[src/rtl/issue_align_pkg.sv]
// Shared definitions for the dual-slot issue aligner: invalid-slot defaults,
// state encoding, ID accept encodings and the per-slot payload record.
package issue_align_pkg;

  localparam logic [31:0] INST_NOP_DEF = 32'h0340_0000;
  localparam logic [31:0] PC_RESET_DEF = 32'h1c00_0000;

  typedef enum logic [1:0] {
    ST_EMPTY  = 2'b00,
    ST_PAIR   = 2'b01,
    ST_SINGLE = 2'b10
  } state_e;

  localparam logic [1:0] ACC_NONE = 2'b00;
  localparam logic [1:0] ACC_S0   = 2'b01;
  localparam logic [1:0] ACC_BOTH = 2'b11;

  typedef struct packed {
    logic [31:0] inst;
    logic [31:0] pc;
    logic        taken;
    logic        branch;
    logic        priv;
  } slot_t;

  function automatic slot_t empty_slot(input logic [31:0] nop, input logic [31:0] pc_rst);
    slot_t s;
    s.inst   = nop;
    s.pc     = pc_rst;
    s.taken  = 1'b0;
    s.branch = 1'b0;
    s.priv   = 1'b0;
    return s;
  endfunction

endpackage

[src/rtl/issue_slot_reg.sv]
// One issue slot: holds inst/pc/predecode bits. Clear wins over load, load over shift;
// a cleared slot holds the invalid-slot values so outputs need no muxing.
module issue_slot_reg
  import issue_align_pkg::*;
#(
  parameter logic [31:0] INST_NOP = INST_NOP_DEF,
  parameter logic [31:0] PC_RESET = PC_RESET_DEF
) (
  input  logic  clk,
  input  logic  rst,
  input  logic  clear,
  input  logic  load,
  input  logic  shift,
  input  slot_t load_data,
  input  slot_t shift_data,
  output slot_t q
);

  always_ff @(posedge clk or posedge rst) begin
    if (rst)        q <= empty_slot(INST_NOP, PC_RESET);
    else if (clear) q <= empty_slot(INST_NOP, PC_RESET);
    else if (load)  q <= load_data;
    else if (shift) q <= shift_data;
  end

endmodule

[src/rtl/issue_align.sv]
// Dual-slot issue aligner: pops fetch packets, issues them oldest-first in slot 0,
// holds/shifts partially accepted pairs, and suppresses slots after taken/fault/priv.
module issue_align
  import issue_align_pkg::*;
#(
  parameter logic [31:0] INST_NOP = INST_NOP_DEF,
  parameter logic [31:0] PC_RESET = PC_RESET_DEF
) (
  input  logic        clk,
  input  logic        rst,
  input  logic        flush,
  input  logic        fifo_valid,
  output logic        fifo_ready,
  input  logic [31:0] fifo_inst0,
  input  logic [31:0] fifo_inst1,
  input  logic [31:0] fifo_pc,
  input  logic [31:0] fifo_pc_next,
  input  logic [1:0]  fifo_pc_taken,
  input  logic [31:0] fifo_badv,
  input  logic [6:0]  fifo_exception,
  input  logic [1:0]  fifo_excp_flag,
  input  logic [1:0]  fifo_priv_flag,
  input  logic [1:0]  fifo_branch_flag,
  input  logic [1:0]  id_accept,
  output logic [1:0]  id_valid,
  output logic [31:0] id_inst0,
  output logic [31:0] id_inst1,
  output logic [31:0] id_pc0,
  output logic [31:0] id_pc1,
  output logic [1:0]  id_taken,
  output logic [1:0]  id_branch,
  output logic [1:0]  id_priv,
  output logic [31:0] id_target,
  output logic [6:0]  id_excp,
  output logic [1:0]  id_excp_flag,
  output logic [31:0] id_badv
);

  state_e      state;
  logic [31:0] target;
  logic [6:0]  excp;
  logic [1:0]  excp_flag;
  logic [31:0] badv;

  slot_t       s0, s1;
  slot_t       ld0, ld1;
  logic [1:0]  acc_eff;
  logic        consume_all, pop, shift_one, slot1_ok;
  logic        clear0, clear1;

  always_comb begin
    acc_eff = (id_accept == 2'b10) ? ACC_NONE : id_accept;
    if (state == ST_SINGLE && acc_eff == ACC_BOTH) acc_eff = ACC_S0;
    consume_all = (state == ST_PAIR   && acc_eff == ACC_BOTH) ||
                  (state == ST_SINGLE && acc_eff == ACC_S0);
    fifo_ready  = !flush && !rst && (state == ST_EMPTY || consume_all);
    pop         = fifo_ready && fifo_valid;
    shift_one   = !flush && !pop && state == ST_PAIR && acc_eff == ACC_S0;
    // Slot 1 is younger than any taken branch, fault or privileged op in slot 0.
    slot1_ok    = !fifo_pc_taken[0] && (fifo_excp_flag == 2'b00) && !fifo_priv_flag[0];
    clear0      = flush || (consume_all && !pop);
    clear1      = clear0 || shift_one;

    ld0.inst    = fifo_inst0;
    ld0.pc      = fifo_pc;
    ld0.taken   = fifo_pc_taken[0];
    ld0.branch  = fifo_branch_flag[0];
    ld0.priv    = fifo_priv_flag[0];
    ld1         = empty_slot(INST_NOP, PC_RESET);
    if (slot1_ok) begin
      ld1.inst   = fifo_inst1;
      ld1.pc     = fifo_pc + 32'd4;
      ld1.taken  = fifo_pc_taken[1];
      ld1.branch = fifo_branch_flag[1];
      ld1.priv   = fifo_priv_flag[1];
    end
  end

  issue_slot_reg #(.INST_NOP(INST_NOP), .PC_RESET(PC_RESET)) u_slot0 (
    .clk(clk), .rst(rst), .clear(clear0), .load(pop), .shift(shift_one),
    .load_data(ld0), .shift_data(s1), .q(s0)
  );

  issue_slot_reg #(.INST_NOP(INST_NOP), .PC_RESET(PC_RESET)) u_slot1 (
    .clk(clk), .rst(rst), .clear(clear1), .load(pop), .shift(1'b0),
    .load_data(ld1), .shift_data(ld1), .q(s1)
  );

  always_ff @(posedge clk or posedge rst) begin
    if (rst) begin
      state     <= ST_EMPTY;
      target    <= PC_RESET + 32'd8;
      excp      <= '0;
      excp_flag <= '0;
      badv      <= '0;
    end else if (flush) begin
      state     <= ST_EMPTY;
      excp      <= '0;
      excp_flag <= '0;
      badv      <= '0;
    end else if (pop) begin
      state     <= slot1_ok ? ST_PAIR : ST_SINGLE;
      target    <= fifo_pc_next;
      excp      <= fifo_exception;
      excp_flag <= fifo_excp_flag;
      badv      <= fifo_badv;
    end else if (consume_all || shift_one) begin
      // Fault fields belong to the packet's inst0 only; drop them once it leaves.
      state     <= consume_all ? ST_EMPTY : ST_SINGLE;
      excp      <= '0;
      excp_flag <= '0;
      badv      <= '0;
    end
  end

  always_comb begin
    case (state)
      ST_PAIR:   id_valid = 2'b11;
      ST_SINGLE: id_valid = 2'b01;
      default:   id_valid = 2'b00;
    endcase
  end

  assign id_inst0     = s0.inst;
  assign id_inst1     = s1.inst;
  assign id_pc0       = s0.pc;
  assign id_pc1       = s1.pc;
  assign id_taken     = {s1.taken,  s0.taken};
  assign id_branch    = {s1.branch, s0.branch};
  assign id_priv      = {s1.priv,   s0.priv};
  assign id_target    = target;
  assign id_excp      = excp;
  assign id_excp_flag = excp_flag;
  assign id_badv      = badv;

endmodule

[config.mk]
export PLATFORM = ihp-sg13g2
export DESIGN_NAME = issue_align
export DESIGN_NICKNAME = d
export VERILOG_FILES = /design/src/rtl/issue_align_pkg.sv /design/src/rtl/issue_slot_reg.sv /design/src/rtl/issue_align.sv
export SDC_FILE = /design/constraint.sdc
export NUM_CORES = 1
export LEC_CHECK = 0
export ABC_AREA = 0
export CAP_MARGIN = 20
export CORE_UTILIZATION = 66
export DETAILED_ROUTE_END_ITERATION = 7
export DONT_BUFFER_PORTS = 1
export PLACE_DENSITY = 0.95
export SYNTH_ARGS = -nofsm -noshare
export SYNTH_HDL_FRONTEND = slang
export SYNTH_SLANG_ARGS = --single-unit
[constraint.sdc]
create_clock -name clk -period 9.3 [get_ports clk]
set_input_delay 1.86 -clock clk [delete_from_list [all_inputs] [get_ports clk]]
set_output_delay 1.86 -clock clk [all_outputs]
set_load 0.03 [all_outputs]
Word-level counts from Yosys, hierarchy flattened
Cells that the tools add are included.
W data, S select, Z words.
{ "totals": {"word_cells": 74, "ff_bits": 209} }
{ "op_classes": {"n_mux": 23, "n_eq_ne": 6, "bitwise": 1, "reduce_logical": 28, "add_sub_neg": 1} }
{ "ops": {"columns": ["op", "count"], "rows": [
  ["$mux W67", 6],
  ["$mux W32", 3],
  ["$add A32 B3 Y32 const B", 1],
  ["$mux W7", 3],
  ["$mux W2", 10],
  ["$logic_and A1 B1 Y1", 12],
  ["$eq A2 B2 Y1 const B", 4],
  ["$reduce_bool A3 Y1", 2],
  ["$logic_not A1 Y1", 5],
  ["$logic_or A1 B1 Y1", 5],
  ["$eq A2 B1 Y1 const B", 2],
  ["$logic_not A2 Y1", 2],
  ["$pmux W2 S2", 1],
  ["$reduce_and A2 Y1", 1],
  ["$reduce_bool A2 Y1", 1],
  ["$not A1 Y1", 1]
]} }

Depth between registers and ports, before layout
Gate-level depths: netlist of run 1.
{ "logic_depth": {"word_depth": 19, "mapped_depth": 9, "ltp_nobuf": 5} }

By module
A second synthesis of run 1 with hierarchy kept.
{ "hier_totals": {"cells_unflattened": 1174, "area_unflattened_um2": 21152.2} }
{ "by_module_without_submodules": {"columns": ["module", "seq_area_each_um2", "instances", "cells_each", "area_each_um2"], "rows": [
  ["issue_slot_reg", 3282.2, 2, 374, 6744.1],
  ["issue_align", 3674.2, 1, 426, 7664.0]
]} }

Worst setup path before layout of run 1
OpenSTA, ideal clock, no wires.
{ "synth_path": {"path_type": "input port to output port", "from": "input id_accept[0]", "to": "output fifo_ready", "cell_stages": 3, "required_time_ns": 7.440, "t_arrival_ns": 2.184, "n_path_buf": 0, "path_slack_ns": 5.256, "path_cell_list": "nor2b_1 > o21ai_1 > and2_1"} }
{ "synth_via": {"elab_chain_len": 10, "elab_cells_between_ends": 12, "cone_classes": "4 x eq/ne; 2 x mux; 6 x reduce/logical"} }
{ "synth_rtl": {"columns": ["item", "line", "source"], "rows": [
  ["start, declared", "issue_align.sv:24", "input logic [1:0] id_accept,"],
  ["$eq A2 B2 Y1", "issue_align.sv:52", "acc_eff = (id_accept == 2'b10) ? ACC_NONE : id_accept;"],
  ["$mux W2 *", "issue_align.sv:52", null],
  ["$eq A2 B2 Y1", "issue_align.sv:53", "if (state == ST_SINGLE && acc_eff == ACC_BOTH) acc_eff = ACC_S0;"],
  ["$logic_and A1 B1 Y1", "issue_align.sv:53", null],
  ["$mux W2 *", "issue_align.sv:53", null],
  ["$eq A2 B2 Y1 or $eq A2 B1 Y1 (tied branches)", "issue_align.sv:54, issue_align.sv:55", null],
  ["$logic_and A1 B1 Y1 (on tied branches)", "issue_align.sv:54, issue_align.sv:55", null],
  ["$logic_or A1 B1 Y1 *", "issue_align.sv:54", "consume_all = (state == ST_PAIR && acc_eff == ACC_BOTH) ||"],
  ["$logic_or A1 B1 Y1 *", "issue_align.sv:56", "fifo_ready = !flush && !rst && (state == ST_EMPTY || consume_all);"],
  ["$logic_and A1 B1 Y1 *", "issue_align.sv:56", null],
  ["end, declared", "issue_align.sv:13", "output logic fifo_ready,"]
]} }
Mark *: on every way between the ends. The rest lies on a longest branch, timed or not.

Worst setup path in the final report of run 1
Ends and elaborated chain as after synthesis.

==> impl_results.md, run 1 <==
- Worst hold start: u_slot0.q[59]$_DFFE_PP1P_
- Die Y-Extent: slightly below 200 µm
- Vias: 6,993
- Multi-input gate area: 5380 µm²
- Setup Skew: approximately 0.01 ns
- I/O pins: 391
- Crit Reg-Reg Endpoint: id_badv[10]$_DFFE_PP0P_
- Slew margin rel.: 82.66%
- Area Growth Syn to Fin: 9.783%
- Final WL: slightly below 40 mm
- Pwr Density: between 100 and 150 nW/µm²
- CTS root buffer: buf_8
- MaxCap Viol Count: 0
- Top-count cell post-synth: dfrbpq_1
- Final setup viols: 0
- Sequential fraction of the synthesis area: 61.90%
- RSZ-0062 raised after global routing: false
- Worst EP arrival: 2.22 ns
- Lkg Pwr: 526.7 nW
- Final worst-path cycle share: 43.87%
- Final antenna diode count: 0
- First-pass GRT wire length: 55.30 mm
- Final hold vios: 0
- Max-fanout violation count: 0
- Port-buffer cells: 0
- Worst VDD drop: 0.001734 V
- Initial antenna violation count: 0
- Tap cells: 0
- Core area: 24,470 µm²
- WL Metal4: 1.558 mm
- Hold WS: 0.2838 ns
- Register-to-register setup slack: ~7.0 ns
- Hold Path Sink: u_slot0.q[59]$_DFFE_PP1P_
- Fmax: 245.1 MHz
- Hold buffers post-CTS: 0
- Top post-synthesis cells by count: 209 x dfrbpq_1, 172 x nand2_1, 102 x o21ai_1, 65 x a22oi_1, 59 x inv_1
- CTS resizes: 0
- Mapped Area: roughly 17,000 µm²
- Syn avg cell area: 18.93 µm²
- Yosys reg bits: 209
- Post-CTS setup buffer count: 0
- Via density: 7.323
- DRT antenna net count: 0
- Clock Pin Slew Worst Setup and Hold Paths: 0.03 ns
- FP Rows: 41
- Largest buffer count on any clock path: 3
- Area share of the largest cell type after synthesis: 61.90%
- Hold path cells: 2
- Worst hold path class: reg -> reg
- Cts bufs inserted: 32
- Total grt overflow: 0
- Wire per inst: 40.85 µm
- DIE AREA: around 37,000 µm²
- Gpl congestion: 0.6097
- Outcome: finished, final reports clean
- CP required: 7.44 ns
- Register Area: 10,240 µm²
- Fraction of layout cells with a size suffix above 1: under 10%
- Drc violations: 0
- # fillers: 963
- CP endpoint kind: output port
- First-pass DRT Iterations: 4
- Metal3 wire length: 17.24 mm
- Mapped Cells: 874
- Startpoint Class: input pin
- Worst Tran Pin Value: ~0.43 ns
- Htree depth: 2
- CTS sink count: between 200 and 250
- Synthesis Warnings: 1
- Total Nets Final: 1,135
- Worst R2R Path Depth: 9
- Initial core utilization: between 60% and 70%
- R2R Path Start: state[0]$_DFFE_PP0P_
- Setup TNS: 0 ns
- Die W: ~190 µm
- Worst Setup Path Type: in -> out
- CP Max Fanout: 6
- Top cells by area, synth: dfrbpq_1 62%, nand2_1 7.5%, o21ai_1 5.6%
- Slew Limit Fails: 0
- Leading area contributor after synthesis: dfrbpq_1
- Synth cell types: 29
- Worst skew pair latency: 0.30 ns
- First-iteration detailed-routing DRC count: 667
- HPWL Detailed: 31.08 mm
- CTS tree: done
- Syn_nets: around 1,100
- Top_reg_cell synth: dfrbpq_1
- Wire length on Metal2: 20.20 mm
- All-Layer GR Usage: 13.13%
- Final worst path period need: about 4.1 ns
- Vias in the first global route: 6,693
- Largest net degree at the start of global routing: 13
-- layout make-up --
cell class / count / area share, %
timing repair buffer: 108 / 4.316
sequential: 209 / 56.37
clock inverter: 1 / 0.02997
clock buffer: 34 / 7.892
inverter: 59 / 1.768
multi-input combinational: 544 / 29.62
-- layer usage --
layer   share of wire (%)  GRT usage (%)  up-vias
Metal5              0.031              0        -
Metal4                4.0         0.4281        4
Metal3                 44          19.93      287
Metal2                 52          33.62     3421
Metal1                  -              -     3281
-- flip-flops by register name, summed over array words and instances, names as in the netlist --
signal	count
id_badv	32
id_excp	7
u_slot0.q	67
state	2
u_slot1.q	67
id_target	32
id_excp_flag	2
-- worst max-delay path, cell delays in order --
cell and delay (ns):
nor2b_1 0.02, o21ai_1 0.13, and2_1 0.21
-- cell families (layout without fill, tap and decap cells) --
family	after synthesis	in the layout	synth area share (%)
DFF	209	209	61.90
xor gates and xnor gates	30	30	2.633
muxes	28	28	3.071
AOI/OAI and AO/OA	219	219	13.73
and+or+nand+nor	267	267	13.07
buffers and inverters	121	202	5.594
-- power breakdown --
| part | switching [mW] | total, mW | internal [mW] |
|---|---|---|---|
| logic | 0.0534 | 0.0873 | 0.0337 |
| clock network | 0.250 | 0.741 | 0.490 |
| registers | 0.0726 | 1.36 | 1.28 |
-- how the worst max path moves through the flow --
stage                 startpoint  slack, ns                      to  depth (start not counted)
floorplan                    rst       3.69  id_badv[0]$_DFFE_PP0P_                          1
global placement    id_accept[0]       5.22              fifo_ready                          3
detailed placement  id_accept[0]       5.22              fifo_ready                          3
CTS                 id_accept[0]       5.22              fifo_ready                          3
global route        id_accept[0]       5.20              fifo_ready                          3
finish              id_accept[0]       5.22              fifo_ready                          3
-- per-stage QoR --
stage               setup slack, ns  util, %  cells  power, mW  cell area (µm²)
floorplan                     3.691        -    874      1.434            16540
global placement              5.222    68.33    920      1.446            16720
detailed placement            5.220    68.33    920      1.452            16720
CTS                           5.222    74.21    955      2.189            18160
global route                  5.198    74.21    955      2.230            18160
finish                        5.220    74.21    955      2.184            18160
-- layout by cell type (no fill, tap or decap), types with 4 or more instances in the layout --
cell and instances:
a21o_1 42, a21oi_1 7, a22oi_1 65, and2_1 49, buf_1 108, buf_16 29
buf_8 5, dfrbpq_1 209, inv_1 60, mux2_1 28, nand2_1 172, nand3_1 7
nand4_1 16, nor2_1 10, nor2b_1 4, o21ai_1 102, xnor2_1 9, xor2_1 21
Power figures use the tool's default switching activity.
==> run 2, diff against run 1 <==
--- a/config.mk
+++ b/config.mk
@@ -7,10 +7,10 @@
 export LEC_CHECK = 0
 export ABC_AREA = 0
 export CAP_MARGIN = 20
-export CORE_UTILIZATION = 66
+export CORE_UTILIZATION = 55
 export DETAILED_ROUTE_END_ITERATION = 7
 export DONT_BUFFER_PORTS = 1
-export PLACE_DENSITY = 0.95
+export PLACE_DENSITY = 0.86
 export SYNTH_ARGS = -nofsm -noshare
 export SYNTH_HDL_FRONTEND = slang
 export SYNTH_SLANG_ARGS = --single-unit
==> constraint.sdc (replaced) <==
create_clock -name clk -period 3.57 [get_ports clk]
set_input_delay 0.714 -clock clk [delete_from_list [all_inputs] [get_ports clk]]
set_output_delay 0.714 -clock clk [all_outputs]
set_load 0.03 [all_outputs]
==> run 2 against run 1 <==
  * Sequential power rose to 2.6 times the previous value
  * Combinational power grew to 2.6 times the previous value
  * Worst setup slack got worse by 3.9 ns
  * Critical path type is now in -> reg
  * Core utilization is 12 points lower
  * Highest routed layer is now Metal4
  * Final cell count is 0.42% higher
  * Routed wire length shrank 3.9%
  * Clock power increased to 2.6 times the previous value
  * Worst hold slack better by 0.011 ns
  * Total power rose to 2.6 times the previous value
==> impl_results.md, run 2 (synthesized netlist as in run 1, its figures left out) <==
- Setup Skew: 0.008360 ns (-0.001883 ns)
- Core area: 29,390 µm² (+20%)
- P_sw: 0.9746 mW (+160%)
- Pwr Density: 312.4 nW/µm² (+160%)
- RSZ-0062 raised after global routing: false
- Setup TNS: 0 ns (unchanged)
- Worst skew pair latency: 0.30 ns (about the same)
- FP Rows: 45 (+9.8%)
- Sequential group share of total power: 62.2% (about the same)
- Cts bufs inserted: 32 (unchanged)
- Final hold vios: 0 (unchanged)
- Final antenna diode count: 0 (unchanged)
- DIE AREA: 43,450 µm² (+16%)
- CP bufs+invs: 6 (+6)
- Worst hold path class: reg -> reg
- Fmax: 451.8 MHz
- Max-fanout violation count: 0 (unchanged)
- Largest net degree at the start of global routing: 13 (unchanged)
- Largest delay share family, worst path: buffers and inverters
- Leading cell types in the layout, fill and taps excluded: 209 x dfrbpq_1, 172 x nand2_1, 108 x buf_1, 102 x o21ai_1, 65 x a22oi_1
- Area Growth Syn to Fin: 10.01%
- Switching Fraction: 17.14% (-0.084 points)
- Worst VDD drop: 0.006996 V (+300%)
- Slowest library cell on the worst path: and2_1
- Htree depth: 2 (unchanged)
- I/O pins: 391 (unchanged)
- CP Cell Sequence: nor2_1 > and2_1 > and2_1 > buf_1 > buf_1 > buf_1 > buf_1 > buf_1 > buf_1 > a22oi_1 > nand2_1
- Slew Limit Fails: 0 (unchanged)
- CTS resizes: 0 (unchanged)
- Gpl congestion: 0.6164 (+1.1%)
- Hold Path Sink: u_slot0.q[31]$_DFFE_PP1P_
- Vias: 6,747 (-3.5%)
- HPWL Detailed: 30.89 mm (-0.61%)
- Worst R2R Path Depth: 11 (+2)
- Drc violations: 0 (unchanged)
- Wire per inst: 39.10 µm (-4.3%)
- Final setup viols: 0 (unchanged)
- CP required: 3.74 ns (-3.70 ns)
- Register-to-register setup slack: 1.51 ns (-5.46 ns)
- CP endpoint kind: flip-flop
- Initial core utilization: 56.28% (-11 points)
- Largest buffer count on any clock path: 3 (unchanged)
- CTS tree: done
- Hold path cells: 2 (unchanged)
- CP Max Fanout: 8 (+2)
- Clock power share: 33.9% (about the same)
- Post-CTS setup buffer count: 0 (unchanged)
- Via density: 7.035 (-3.9%)
- DRT antenna net count: 0 (unchanged)
- # fillers: 1,363 (+42%)
- R2R Path Start: state[1]$_DFFE_PP0P_
- CTS sink count: 209 (unchanged)
- Slack of the critical path: 1.356 ns (-3.863 ns)
- Fraction of layout cells with a size suffix above 1: 4.380% (+0.51 points)
- Worst hold start: u_slot0.q[31]$_DFFE_PP1P_
- Tap cells: 0 (unchanged)
- Worst Tran Pin Value: 0.3752 ns (-0.05948 ns)
- Inst Count DP: 924 (+0.43%)
- Final worst path period need: between 2 and 2.5 ns
- All-Layer GR Usage: 10.97% (-2.2 points)
- MaxCap Viol Count: 0 (unchanged)
- Crit Reg-Reg Endpoint: u_slot0.q[23]$_DFFE_PP0P_
- Pre-CTS setup slack: 1.090 ns (-4.130 ns)
- CTS root buffer: buf_8
- Clock Pin Slew Worst Setup and Hold Paths: 0.03 ns (about the same)
- Startpoint Class: input pin
- Metal2 Usage GRT: 26.85% (-6.8 points)
- First-iteration detailed-routing DRC count: 394 (-41%)
- Outcome: finished, final reports clean
- Total grt overflow: 0 (unchanged)
- CP max stage delay: 0.19 ns (-0.02 ns)
- Worst Setup Path Type: in -> reg
- Gate power share: 3.9% (about the same)
- Metal3 GRT Util: 17.55% (-2.4 points)
- Die Y-Extent: 208.4 µm (+7.8%)
- Hold buffers post-CTS: 0 (unchanged)
- Crit-path most repeated cell: buf_1
- Port-buffer cells: 0 (unchanged)
- CP Launch Point: flush
- Lkg Pwr: 827.3 nW (+57%)
- Vias in the first global route: 6,773 (+1.2%)
- Die W: 208.4 µm (+7.8%)
- Grt Metal4 use: 0.4497% (+0.022 points)
- First-pass GRT wire length: 54.07 mm (-2.2%)
- Final Power: 5.685 mW (+160%)
- Finished Layout Cells: 959 (+0.42%)
- Final WL: 37.49 mm (-3.9%)
- Initial antenna violation count: 0 (unchanged)
- Commonest non-fill, non-tap cell in the layout: dfrbpq_1
- Most Crowded Layer GR: Metal2
- Cell Int Power: 4.710 mW (+160%)
- Slew margin rel.: 85.04% (+2.4 points)
- Largest regs: u_slot0.q: 67 flops, u_slot1.q: 67 flops
- Total Nets Final: 1,139 (+0.35%)
- Final worst-path cycle share: 62.01%
- First-pass DRT Iterations: 5 (+1)
- Worst EP arrival: 2.39 ns (+0.17 ns)
==> run 2: final cells by class <==
class / count / area (µm²) / share of cell area, %
Inverter: 59 / 323.0 / 1.775
Sequential cell: 209 / 10240 / 56.26
Clock buffer: 34 / 1433 / 7.876
Timing Repair Buffer: 112 / 820.1 / 4.506
Multi-Input combinational cell: 544 / 5380 / 29.56
Clock inverter: 1 / 5.443 / 0.02991
==> run 2: tightest hold or removal path: stages (launching register included) <==
cell	delay (ns)
dfrbpq_1	0.18
nand2_1	0.04
nand2_1	0.04
==> run 2: how the worst max path moves through the flow <==
stage	end	slack (ns)	cells past startpoint
detailed placement	u_slot0.q[23]$_DFFE_PP0P_	1.09	11
finish	u_slot0.q[23]$_DFFE_PP0P_	1.36	11
global route	u_slot0.q[65]$_DFFE_PP0P_	1.27	11
floorplan	id_badv[0]$_DFFE_PP0P_	0.85	1
global placement	u_slot0.q[22]$_DFFE_PP0P_	1.20	11
CTS	u_slot0.q[23]$_DFFE_PP0P_	1.40	11
==> run 2: metrics by stage <==
step                util [%]  cell area [µm²]  hold slack, ns
floorplan                  -            16550          0.2605
global placement       57.02            16760          0.2695
detailed placement     57.02            16760          0.2806
CTS                    61.92            18200          0.2921
global route           61.92            18200          0.3133
finish                 61.92            18200          0.2947
==> run 2: power groups by stage <==
stage          clock network (mW)  registers, mW  logic (mW)
3_3_place_gp                    0           3.56       0.212
3_5_place_dp                    0           3.56       0.222
6_report                     1.93           3.53       0.223
4_1_cts                      1.94           3.54       0.222
2_1_floorplan                   0           3.54       0.178
5_1_grt                      2.01           3.55       0.247
==> run 2: layer usage <==
layer	wire length, µm	part of all wire (%)
Metal4	1378	3.7
Metal2	19110	51
Metal5	0	0
Metal3	17010	45
==> run 3, diff against run 2 <==
--- a/config.mk
+++ b/config.mk
@@ -7,10 +7,10 @@
 export LEC_CHECK = 0
 export ABC_AREA = 0
 export CAP_MARGIN = 20
-export CORE_UTILIZATION = 55
+export CORE_UTILIZATION = 61
 export DETAILED_ROUTE_END_ITERATION = 7
 export DONT_BUFFER_PORTS = 1
-export PLACE_DENSITY = 0.86
+export PLACE_DENSITY = 0.9
 export SYNTH_ARGS = -nofsm -noshare
 export SYNTH_HDL_FRONTEND = slang
 export SYNTH_SLANG_ARGS = --single-unit
==> constraint.sdc (replaced) <==
create_clock -name clk -period 2.3 [get_ports clk]
set_input_delay 0.46 -clock clk [delete_from_list [all_inputs] [get_ports clk]]
set_output_delay 0.46 -clock clk [all_outputs]
set_load 0.03 [all_outputs]
==> run 3 against run 2 <==
  * Register-to-register slack worse by 0.98 ns
  * Final cell count up 0.94%
  * Worst hold slack worse by 0.062 ns
  * Largest power group unchanged
==> impl_results.md, run 3 (synthesized netlist as in run 1, its figures left out) <==
- Largest regs: u_slot0.q: 67 flops, u_slot1.q: 67 flops
- Worst hold path class: in -> reg
- Tap cells: 0 (unchanged)
- Total grt overflow: 0 (unchanged)
- Htree depth: 2 (unchanged)
- All-Layer GR Usage: 12.02% (+1.1 points)
- Worst VDD drop: 0.004691 V (-33%)
- Hold WS: 0.2326 ns (-0.06207 ns)
- Port-buffer cells: 0 (unchanged)
- Setup Skew: 0.01019 ns (+0.001829 ns)
- Outcome: finished, final reports clean
- Lkg Pwr: 655.9 nW (-21%)
- Setup TNS: 0 ns (unchanged)
- Fraction of layout cells with a size suffix above 1: 4.855% (+0.48 points)
- Worst skew pair latency: 0.30 ns (about the same)
- Final Power: 8.834 mW (+55%)
- Worst EP arrival: 1.94 ns (-0.45 ns)
- DIE AREA: 39,870 µm² (-8.2%)
- Inst Count DP: 933 (+0.97%)
- Slew margin rel.: 83.17% (-1.9 points)
- # fillers: 1,134 (-17%)
- CTS tree: done
- Post-CTS setup buffer count: 0 (unchanged)
- Drc violations: 0 (unchanged)
- CP Cell Sequence: nor2b_1 > nand2_1 > nor2_1 > buf_2 > buf_1 > buf_1 > a22oi_1 > nand2_1
- Gpl congestion: 0.5916 (-4.0%)
- First-pass DRT Iterations: 4 (-1)
- Core area: 26,680 µm² (-9.2%)
- Leading cell types in the layout, fill and taps excluded: 209 x dfrbpq_1, 172 x nand2_1, 112 x buf_1, 102 x o21ai_1, 65 x a22oi_1
- CP required: 2.47 ns (-1.27 ns)
- P_sw: 1.521 mW (+56%)
- Largest net degree at the start of global routing: 13 (unchanged)
- First-pass GRT wire length: 54.22 mm (+0.28%)
- Max-fanout violation count: 0 (unchanged)
- Final worst path period need: 1.771 ns
- Switching Fraction: 17.22% (+0.073 points)
- CP max stage delay: 0.35 ns (+0.16 ns)
- Startpoint Class: flip-flop
- Via density: 7.057 (+0.30%)
- Largest buffer count on any clock path: 3 (unchanged)
- RSZ-0062 raised after global routing: false
- Final WL: 37.98 mm (+1.3%)
- CP endpoint kind: flip-flop
- DRT antenna net count: 0 (unchanged)
- Total Nets Final: 1,148 (+0.79%)
- Commonest non-fill, non-tap cell in the layout: dfrbpq_1
- Gate power share: 4.0% (about the same)
- Area Growth Syn to Fin: 10.55%
- Multi-input gate area: 5380 µm² (unchanged)
- Die W: 199.7 µm (-4.2%)
- Wire per inst: 39.24 µm (+0.37%)
- Initial antenna violation count: 0 (unchanged)
- Initial core utilization: 62.00% (+5.7 points)
- Final hold vios: 0 (unchanged)
- MaxCap Viol Count: 0 (unchanged)
- Finished Layout Cells: 968 (+0.94%)
- HPWL Detailed: 31.01 mm (+0.41%)
- Pwr Density: 483.0 nW/µm² (+55%)
- Register Area: 10,240 µm² (unchanged)
- Fmax: 564.6 MHz
- Vias: 6,831 (+1.2%)
- Worst Setup Path Type: reg -> reg
- CTS root buffer: buf_8
- Slew Limit Fails: 0 (unchanged)
- Worst Tran Pin Value: 0.4221 ns (+0.04686 ns)
- Final setup viols: 0 (unchanged)
- Final antenna diode count: 0 (unchanged)
- Clock Pin Slew Worst Setup and Hold Paths: 0.03 ns (about the same)
- Die Y-Extent: 199.7 µm (-4.2%)
- CP bufs+invs: 3 (-3)
- Final worst-path cycle share: 77.01%
- Hold buffers post-CTS: 0 (unchanged)
- CP Max Fanout: 8 (unchanged)
- Sequential group share of total power: 62.1% (about the same)
- Fin util: 68.54% (+6.6 points)
- I/O pins: 391 (unchanged)
- Cell Int Power: 7.313 mW (+55%)
- Cts bufs inserted: 32 (unchanged)
- First-iteration detailed-routing DRC count: 352 (-11%)
- Vias in the first global route: 6,616 (-2.3%)
- FP Rows: 43 (-4.4%)
- Slowest library cell on the worst path: nor2b_1
- Largest delay share family, worst path: simple AND/OR/NAND/NOR gates
- Clock power share: 33.9% (about the same)
- CTS sink count: 209 (unchanged)
- CTS resizes: 0 (unchanged)
## run 3: cell types whose count changed in the layout (fill, tap and decap cells not counted)
cell | previous run | this run
buf_2 | 4 | 7
inv_4 | 0 | 1
buf_4 | 0 | 2
buf_1 | 108 | 112
inv_2 | 1 | 0
## run 3: metal layers
layer / track usage [%] / wire length, µm / vias up
Metal5: 0 / 0 / -
Metal1: - / - / 3307
Metal4: 0.1224 / 1360 / 0
Metal2: 30.32 / 19480 / 3285
Metal3: 18.83 / 17150 / 239
## run 3: final cells by class
| type | count | share of cell area, % |
|---|---|---|
| repair buffers | 121 | 4.950 |
| clock buffers | 34 | 7.837 |
| flip-flops and latches | 209 | 55.98 |
| inverters | 59 | 1.786 |
| clock inverters | 1 | 0.02976 |
| multi-input cells | 544 | 29.41 |
## run 3: power groups by stage
stage	clock network (mW)	logic [mW]	registers, mW
finish	2.99	0.357	5.49
global route	3.13	0.391	5.50
CTS	3.00	0.356	5.49
detailed placement	0	0.351	5.53
global placement	0	0.339	5.52
floorplan	0	0.277	5.47
## run 3: final timing paths
path | start | end | slack [ns] | depth (start not counted)
max in group asynchronous | rst | id_badv[16]$_DFFE_PP0P_ | 1.28 | 4
setup / recovery | state[0]$_DFFE_PP0P_ | u_slot0.q[25]$_DFFE_PP0P_ | 0.53 | 8
hold / removal | flush | state[1]$_DFFE_PP0P_ | 0.23 | 1
setup reg to reg | state[0]$_DFFE_PP0P_ | u_slot0.q[25]$_DFFE_PP0P_ | 0.53 | 8
min in group asynchronous | rst | u_slot1.q[12]$_DFFE_PP0P_ | 0.48 | 2
hold reg to reg | u_slot0.q[31]$_DFFE_PP1P_ | u_slot0.q[31]$_DFFE_PP1P_ | 0.28 | 2
## run 3: stage by stage
stage	area [µm²]	setup WS [ns]
final	18290	0.5289
after global placement	16850	0.5480
after detailed placement	16850	0.4668
after CTS	18290	0.5446
after floorplan	16550	0.7144
after global routing	18290	0.3738
